$ cat config.mk
export PLATFORM = ihp-sg13g2
export DESIGN_NAME = e3_to_bcd_mealy
export DESIGN_NICKNAME = d
export VERILOG_FILES = /design/src/rtl/e3_to_bcd_mealy.sv
export SDC_FILE = /design/constraint.sdc
export NUM_CORES = 1
export LEC_CHECK = 0
export BUFFER_PORTS_ARGS = -buffer_cell sg13g2_buf_4
export CAP_MARGIN = 15
export CORE_AREA = 30 30 93 96
export DETAILED_ROUTE_END_ITERATION = 7
export DIE_AREA = 0 0 123 126
export PLACE_DENSITY = 0.54
export SLEW_MARGIN = 5
export SYNTH_ARGS = -nofsm -noshare
export SYNTH_HDL_FRONTEND = slang
export SYNTH_SLANG_ARGS = --single-unit
$ cat constraint.sdc
create_clock -name clk -period 1.25 [get_ports clk]
set_input_delay 0.1875 -clock clk [delete_from_list [all_inputs] [get_ports clk]]
set_output_delay 0.1875 -clock clk [all_outputs]
set_load 0.05 [all_outputs]
$ cat src/rtl/e3_to_bcd_mealy.sv
// Serial Excess-3 to BCD Mealy converter with parallel digit capture.
// Define E3_TO_BCD_ERR_CHK_EN to build the illegal-code err flag.
module e3_to_bcd_mealy (
  input  logic       clk,
  input  logic       reset,
  input  logic       d_valid,
  input  logic       d_in,
  output logic       d_out,
  output logic [3:0] bcd_q,
  output logic       bcd_rdy,
  output logic       err
);

  typedef enum logic [2:0] {
    S0 = 3'b000,
    S1 = 3'b001,
    S2 = 3'b010,
    S3 = 3'b011,
    S4 = 3'b100,
    S5 = 3'b101,
    S6 = 3'b110,
    SX = 3'b111
  } state_t;

  state_t     state;
  state_t     state_nxt;
  logic       shift_en;
  logic       last;
  logic [2:0] shift;
  logic [3:0] digit;

  // State register: bit position plus borrow.
  always_ff @(posedge clk) begin
    if (reset) state <= S0;
    else       state <= state_nxt;
  end

  // Next state and Mealy output; serial subtract-3 with borrow.
  always_comb begin
    state_nxt = state;
    d_out     = 1'b0;
    shift_en  = 1'b0;
    last      = 1'b0;
    case (state)
      S0: if (d_valid) begin
        d_out     = ~d_in;
        shift_en  = 1'b1;
        state_nxt = d_in ? S2 : S1;
      end
      S1: if (d_valid) begin
        d_out     = d_in;
        shift_en  = 1'b1;
        state_nxt = S3;
      end
      S2: if (d_valid) begin
        d_out     = ~d_in;
        shift_en  = 1'b1;
        state_nxt = d_in ? S4 : S3;
      end
      S3: if (d_valid) begin
        d_out     = ~d_in;
        shift_en  = 1'b1;
        state_nxt = d_in ? S6 : S5;
      end
      S4: if (d_valid) begin
        d_out     = d_in;
        shift_en  = 1'b1;
        state_nxt = S6;
      end
      S5: if (d_valid) begin
        d_out     = ~d_in;
        last      = 1'b1;
        state_nxt = S0;
      end
      S6: if (d_valid) begin
        d_out     = d_in;
        last      = 1'b1;
        state_nxt = S0;
      end
      default: state_nxt = S0;
    endcase
  end

  assign digit = {d_out, shift};

  // Collect bits 0..2, then load the whole digit on bit 3.
  always_ff @(posedge clk) begin
    if (reset) begin
      shift   <= 3'b000;
      bcd_q   <= 4'b0000;
      bcd_rdy <= 1'b0;
    end else begin
      bcd_rdy <= last;
      if (shift_en) shift <= {d_out, shift[2:1]};
      if (last) begin
        shift <= 3'b000;
        bcd_q <= digit;
      end
    end
  end

`ifdef E3_TO_BCD_ERR_CHK_EN
  // Results 10..15 come only from illegal Excess-3 codes.
  always_ff @(posedge clk) begin
    if (reset)     err <= 1'b0;
    else if (last) err <= digit[3] & (digit[2] | digit[1]);
  end
`else
  assign err = 1'b0;
`endif

endmodule
==> flow_summary.toml, run 1 <==
[outcome]
outcome = "completed"

[finish]
diodes = 0
n_fill_cell = 282
multiInputGateArea_um2 = 440.9
regArea_um2 = 538.9
syn2layout_area_growth_pct = 16.03
drive_above_1_share_pct = 14.77
final_nets = 93

[die]
std_cell_rows = 17
taps = 0
core_area_mm2 = 0.004010
initial_core_util_pct = 27.38
io_pins = 11
die_h_um = 126
dieArea_mm2 = 0.01550
die_w_um = 123

[timing]
maxSlewViolCount = 0
setup_viol = 0
worstMarginPinSlew_ns = 0.2244
finalHoldViolCount = 0
fin_skew_ns = 0.003161
drv_fanout = 0
fmax_mhz = 859.6
maxSlewHeadroom_pct = 91.05
period_share_pct = 93.07
tns_ns = 0
grt_setup_unrepaired = "false"
setup_slack_ns = 0.08669
period_minus_slack_ns = 1.163

[yosys]
syn_inst = 66
netlist_area_mm2 = 0.001098
yosysWarnings = 1
avgSynthCellArea_um2 = 16.63
synth-seq-cells = 11
synth_cell_types = 23
synth.yosys.seq_area_share_pct = 49.09

[routing]
routed_via_density = 5.068
ant_nets = 0
drc = 0
first_pass_iters = 2
vias = 446
first_iter_violations = 43
wl_um = 1743
wl_per_cell_um = 19.81

[clock_tree]
cts_buffer_depth = 2
cts.sinks = 11
cts_tree = "done"
cts_root_buf = "buf_2"
cts_buffers = 3
path_clk_slew_ns = 0.07
cts_setup_buffers = 0
htree_levels = 1
clk_latency_ns = 0.17

[grt]
grt_pass1_vias = 503
grt_max_degree = 9
grt_remaining_overflow = 0
antenna_found_initial = 0
grt_first_pass_wirelength_um = 2966
track_usage_pct = 1.752

[place]
port_buffers = 9
hpwl_um = 1358
place_congestion = 0.4769
dp_slack_ns = 0.3055

[worst_setup_path]
crit_type = "flop to primary output"
cp-end-kind = "primary output"
cp-start-kind = "flop"
required_ns = 1.06
cp_max_fo = 8
cp.arrival_ns = 0.98

[power_and_ir_drop]
vdd_drop_max_v = 0.002057
power_leakage_nw = 172.6
powerDensity_mw_per_mm2 = 546.3

[hold_path]
hold_path.class = "primary input to flop"

[flow_run]
cap_violations = 0
[final timing paths]
path,startpoint,endpoint,slack [ns],cells past startpoint
min reg2reg,bcd_q[2],bcd_q[2],0.29,2
max,state[1],d_out,0.09,4
max reg2reg,state[1],bcd_q[0],0.28,3
min,reset,state[2],0.16,2
[metal layers]
layer   part of all wire [%]  GRT usage (%)  wire, um  vias up
Metal4                     0              0         0        0
Metal3                    50          3.062       867        0
Metal1                     -              -         -      256
Metal2                    50          4.063       876      190
Metal5                     0              0         0        -
[sequential cells by signal, indices dropped and copies added (netlist names)]
name     flops
bcd_q        4
shift        3
state        3
bcd_rdy      1
[stage by stage]
stage	total power [mW]	util, %	instances	cell area (um^2)	hold WS, ns
after floorplan	0.5685	-	76	1170	0.2402
after global placement	0.5772	30.95	84	1241	0.2746
after detailed placement	0.5780	30.95	84	1241	0.2802
after CTS	0.7030	31.76	88	1274	0.1549
after global routing	0.7262	31.76	88	1274	0.1516
final	0.6958	31.76	88	1274	0.1638
[cell usage after synthesis]
cell type	instances	area (um^2)
a21oi_1	5	45.36
a21oi_2	1	14.52
a221oi_1	1	14.52
a22oi_1	1	10.85
and2_1	4	36.29
buf_1	1	7.258
buf_16	1	45.36
buf_4	2	29.03
dfrbpq_1	11	538.9
inv_1	4	21.77
mux2_1	2	36.29
nand2_1	5	36.29
nand2b_1	3	27.22
nand3b_1	1	12.70
nor2_1	5	36.29
nor2b_1	2	18.14
nor3_1	1	9.072
o21ai_1	10	90.72
or2_1	1	9.072
tiehi	1	7.258
tielo	1	7.258
xnor2_1	2	29.03
xor2_1	1	14.52
[where the power goes]
part	switching, mW	internal (mW)	total, mW
clock network	0.0757	0.0505	0.126
logic	0.0412	0.0312	0.0724
registers	0.0102	0.487	0.497
[critical path: stages, from the launching register on]
cell and delay, ns:
dfrbpq_1 0.26, nand2b_1 0.13, a221oi_1 0.23, nor2b_1 0.08, buf_4 0.12
[kinds of logic (layout without fill, tap and decap cells)]
group / count (synthesis) / after routing / synth area share, %
other: 2 / 12 / 1.322
flip-flops: 11 / 11 / 49.09
XOR/XNOR: 3 / 3 / 3.967
AO/OA/AOI/OAI: 18 / 18 / 16.03
buffers and inverters: 8 / 20 / 9.422
AND/OR/NAND/NOR: 22 / 22 / 16.86
multiplexers: 2 / 2 / 3.306
[cell type report]
type | count | area share [%]
Clock buffer | 3 | 2.137
Clock inverter | 1 | 0.4274
Inverter | 4 | 1.709
Timing Repair Buffer | 12 | 11.97
Tie cell | 12 | 6.838
Sequential cell | 11 | 42.31
Multi-Input combinational cell | 45 | 34.62
[placed cells by master, fill, tap and decap left out]
cell type / netlist / final
a21oi_2: 1 / 1
nor2_1: 5 / 5
buf_2: 0 / 3
xnor2_1: 2 / 2
nand3b_1: 1 / 1
tielo: 1 / 1
mux2_1: 2 / 2
dfrbpq_1: 11 / 11
and2_1: 4 / 4
xor2_1: 1 / 1
buf_4: 2 / 9
a221oi_1: 1 / 1
a22oi_1: 1 / 1
tiehi: 1 / 11
o21ai_1: 10 / 10
nand2b_1: 3 / 3
a21oi_1: 5 / 5
nor3_1: 1 / 1
or2_1: 1 / 1
inv_1: 4 / 5
nor2b_1: 2 / 2
nand2_1: 5 / 5
buf_1: 1 / 3
[what timing repair did]
| item | in CTS | in global routing |
|---|---|---|
| hold buffers | 0 | 0 |
| gates resized for setup | 0 | 0 |
| endpoints found under the setup margin | 0 | 1 |
(Power assumes the default switching activity.)
==> run 2, diff against run 1 <==
Settings changed: CTS_BUF_LIST from default to sg13g2_buf_16.
==> run 2 against run 1 <==
Effect of this change: global-route usage fell by 0.058 points; sequential power rose by 1%; combinational power barely moved; critical path depth did not move; final area rose by 8.5%; critical path type unchanged.
==> flow_summary.toml, run 2 (synthesized netlist as in run 1, its figures left out) <==
[outcome]
outcome = "completed"

[place]
hpwl_um = 1358
dp_slack_ns = 0.3055
dp.cells = 84
dpl-instance-area_mm2 = 0.001241
port_buffers = 9
place_congestion = 0.4769

[clock_tree]
cts_tree = "done"
ctsHoldBuffers = 0
cts_root_buf = "buf_16"
clk_latency_ns = 0.12
path_clk_slew_ns = 0.02
cts_buffer_depth = 2
htree_levels = 1
cts.sinks = 11
cts_setup_buffers = 0
cts_buffers = 3
cts.repair.resized = 0

[finish]
final_cell_mix = "dfrbpq_1 (11), tiehi (11), o21ai_1 (10)"
drive_above_1_share_pct = 14.77
finalCoreUtilization_pct = 34.48
diodes = 0
final_area_mm2 = 0.001383
largest_reg_flops = 4
syn2layout_area_growth_pct = 25.95
final_cell_count_no_fill = 88
largest-register = "bcd_q"
final_nets = 93
reg_top3 = "bcd_q x4, shift x3, state x3"

[die]
die_w_um = 123
io_pins = 11
core_area_mm2 = 0.004010
dieArea_mm2 = 0.01550
std_cell_rows = 17
die_h_um = 126
taps = 0
initial_core_util_pct = 27.38

[grt]
grt_first_pass_wirelength_um = 2887
track_usage_pct = 1.694
grt_remaining_overflow = 0
antenna_found_initial = 0
grt_pass1_vias = 497
grt_max_degree = 9

[timing]
fin_hold_ws_ns = 0.2174
finalHoldViolCount = 0
maxSlewViolCount = 0
drv_fanout = 0
setup_slack_ns = 0.1767
period_minus_slack_ns = 1.073
maxSlewHeadroom_pct = 91.35
worstMarginPinSlew_ns = 0.2170
grt_setup_unrepaired = "false"
setup_viol = 0
fmax_mhz = 931.7
tns_ns = 0
period_share_pct = 85.86
fin_skew_ns = 0.0002445

[worst_setup_path]
cp-start-kind = "flop"
cp.arrival_ns = 0.89
slowest_delay_ns = 0.23
required_ns = 1.06
cp_max_fo = 8
cp-end-kind = "primary output"
worstPathCellList = "nand2b_1 -> a221oi_1 -> nor2b_1 -> buf_4"
crit_slowest_cell = "dfrbpq_1"
crit_type = "flop to primary output"

[power_and_ir_drop]
combPwrFrac_pct = 7.0
power_leakage_nw = 169.5
p_clk_share_pct = 44.4
p_switching_mw = 0.1581
power.total_mw = 1.034
power_switching_share_pct = 15.29
seqPwrFrac_pct = 48.6
vdd_drop_max_v = 0.005668
powerDensity_mw_per_mm2 = 747.6
internal_power_mw = 0.8753

[hold_path]
hold_path.class = "primary input to flop"

[routing]
wl_per_cell_um = 19.13
drc = 0
wl_um = 1683
ant_nets = 0
vias = 449
first_iter_violations = 39
first_pass_iters = 2
routed_via_density = 5.102

[flow_run]
cap_violations = 0
run 2: changes by cell type in the layout (fill, tap and decap cells not counted):
cell    before  now
buf_2        3    0
buf_16       0    3
run 2: worst max-delay path, delay by kind of cell (launching register included):
kind | cells | cell delay, ns
AOI/OAI and AO/OA | 1 | 0.21
buffers and inverters | 1 | 0.12
DFF | 1 | 0.23
and+or+nand+nor | 2 | 0.21
run 2: final timing paths:
check        slack [ns]  endpoint     start  cells past startpoint
min                0.22  state[2]     reset                      2
min reg2reg        0.28  bcd_q[2]  bcd_q[2]                      2
max                0.18     d_out  state[1]                      4
max reg2reg        0.31  bcd_q[1]  state[1]                      3
run 2: layout make-up:
class                      instances  area, um^2
fill                             274        2627
clock buffer                       3       136.1
sequential                        11       538.9
clock inverter                     1       5.443
timing repair buffer              12       152.4
inverter                           4       21.77
tie                               12       87.09
multi-input combinational         45       440.9
run 2: power groups by stage:
stage	registers [mW]	logic [mW]	clock network (mW)
floorplan	0.503	0.0652	0
global placement	0.506	0.0714	0
detailed placement	0.506	0.0719	0
CTS	0.503	0.0722	0.468
global route	0.504	0.0815	0.482
finish	0.503	0.0723	0.458
run 2: per-layer routing:
metal | up-vias | wire length [um] | global-route usage [%]
Metal5 | - | 0 | 0
Metal2 | 192 | 814 | 3.735
Metal4 | 0 | 0 | 0
Metal1 | 257 | - | -
Metal3 | 0 | 869 | 3.107
==> run 3, diff against run 2 <==
Settings changed: ABC_AREA from default to 1, PLACE_DENSITY 0.54 to 0.52.
==> run 3 against run 2 <==
Effect of this change: synthesized cell count is 11% higher; setup slack worse by 0.044 ns; global-route usage hardly changed; count of clock-buffer cells in the layout stayed put; worst hold slack worse by 0.0019 ns; clock power hardly changed; combinational power is 11% lower; area after synthesis is 5.6% lower; critical path type unchanged; largest cell class unchanged; highest routed layer unchanged.
==> flow_summary.toml, run 3 <==
[die]
initial_core_util_pct = 25.84
dieArea_mm2 = 0.01550
io_pins = 11
die_w_um = 123
std_cell_rows = 17
die_h_um = 126
core_area_mm2 = 0.004010
taps = 0

[yosys]
synth.most_common_cell = "nand2_1"
synth-seq-cells = 11
avgSynthCellArea_um2 = 14.19
synth_common_cells = "nand2_1 (16), inv_1 (12), dfrbpq_1 (11)"
yosysTopAreaCell = "dfrbpq_1"
synth.top_cells.by_area = "dfrbpq_1 (52%), nand2_1 (11%), a21oi_1 (7.9%)"
synth_top_area_share_pct = 52.01
syn_inst = 73
netlist_area_mm2 = 0.001036
synth_cell_types = 16
yosysWarnings = 1
ys.flop_type = "dfrbpq_1"
synth.yosys.seq_area_share_pct = 52.01

[finish]
final_area_mm2 = 0.001374
n_fill_cell = 269
final_cell_count_no_fill = 95
final_nets = 100
drive_above_1_share_pct = 21.05
finalCoreUtilization_pct = 34.25
largest_reg_flops = 4
syn2layout_area_growth_pct = 32.57
reg_top3 = "bcd_q x4, shift x3, state x3"
diodes = 0
final_common_cell = "nand2_1"
largest-register = "bcd_q"
final_cell_mix = "nand2_1 (16), inv_1 (13), dfrbpq_1 (11), tiehi (11)"

[clock_tree]
cts_setup_buffers = 0
cts.repair.resized = 0
cts.sinks = 11
cts_buffer_depth = 2
cts_buffers = 3
ctsHoldBuffers = 0
cts_tree = "done"
htree_levels = 1
cts_root_buf = "buf_16"
clk_latency_ns = 0.12
path_clk_slew_ns = 0.02

[routing]
first_iter_violations = 15
wl_um = 1616
first_pass_iters = 4
drc = 0
routed_via_density = 5.137
ant_nets = 0
vias = 488
wl_per_cell_um = 17.01

[worst_setup_path]
crit_buf_inv = 3
path_common_cell = "nand2_1"
critPathTopFamily = "simple AND/OR/NAND/NOR gates"
cp_max_fo = 5
cp-end-kind = "primary output"
cp-start-kind = "flop"
worstPathCellList = "inv_1 -> nand3_1 -> nand2_1 -> nand2_1 -> nand2_1 -> inv_1 -> nor2_1 -> buf_4"
cp.arrival_ns = 0.93
slowest_delay_ns = 0.21
required_ns = 1.06
crit_type = "flop to primary output"
worst-r2r-cell-count = 6
crit_slowest_cell = "dfrbpq_1"
cp.depth = 8

[grt]
antenna_found_initial = 0
track_usage_pct = 1.662
grt_max_degree = 7
grt_remaining_overflow = 0
grt_pass1_vias = 538
grt_first_pass_wirelength_um = 2836

[timing]
maxSlewHeadroom_pct = 94.96
tns_ns = 0
maxSlewViolCount = 0
finalHoldViolCount = 0
setup_viol = 0
fin_skew_ns = 0.0006126
period_minus_slack_ns = 1.118
fmax_mhz = 894.7
worstMarginPinSlew_ns = 0.1264
period_share_pct = 89.41
grt_setup_unrepaired = "false"
drv_fanout = 0

[place]
place_congestion = 0.4811
dpl-instance-area_mm2 = 0.001232
port_buffers = 9
hpwl_um = 1377
dp.cells = 91

[power_and_ir_drop]
power.total_mw = 1.024
power_leakage_nw = 171.4
vdd_drop_max_v = 0.003388
powerDensity_mw_per_mm2 = 745.8

[outcome]
outcome = "completed"

[flow_run]
cap_violations = 0

[hold_path]
hold_path.class = "primary input to flop"
hold_depth = 2
## run 3: cell families (layout without fill, tap and decap cells)
logic type | after synthesis | after routing | synth area share, %
and+or+nand+nor | 29 | 29 | 23.47
AOI/OAI and AO/OA | 17 | 17 | 15.41
DFF | 11 | 11 | 52.01
buffers and inverters | 14 | 26 | 7.706
other | 2 | 12 | 1.401
## run 3: final timing paths
kind / startpoint / endpoint / slack (ns)
setup / recovery: state[1] / d_out / 0.13
hold / removal: reset / state[1] / 0.22
setup reg to reg: state[0] / bcd_q[3] / 0.40
hold reg to reg: shift[1] / bcd_q[1] / 0.28
## run 3: layout make-up
class	instances	area, um^2	area share, %
Sequential cell	11	538.9	39.23
Multi-Input combinational cell	46	402.8	29.33
Clock buffer	3	136.1	9.908
Timing Repair Buffer	9	130.6	9.511
Tie cell	12	87.09	6.341
Inverter	13	72.58	5.284
Clock inverter	1	5.443	0.3963
## run 3: metrics by stage
stage | hold WS (ns) | setup slack (ns)
after floorplan | 0.2402 | 0.2368
after global placement | 0.2799 | 0.2463
after detailed placement | 0.2794 | 0.2429
after CTS | 0.2133 | 0.1183
after global routing | 0.2248 | 0.03504
final | 0.2155 | 0.1324
## run 3: routing by layer
metal   vias to the layer above  GRT usage [%]  wire, um
Metal4                        0              0         0
Metal3                        0          2.544       722
Metal2                      217          4.332       893
Metal5                        -              0         0
Metal1                      271              -         -
## run 3: report_power, final
group          internal [mW]  switching [mW]  total [mW]
registers              0.494         0.00821       0.503
logic                 0.0218          0.0428      0.0646
clock network          0.351           0.106       0.457
total                  0.867           0.157        1.02
## run 3: worst reg2reg max path, stage delays in order (launching register included)
cell,delay (ns)
dfrbpq_1,0.24
nor2_2,0.06
nor2_2,0.11
nand2_2,0.08
nor2_2,0.10
nand3_1,0.10
nand2_1,0.04
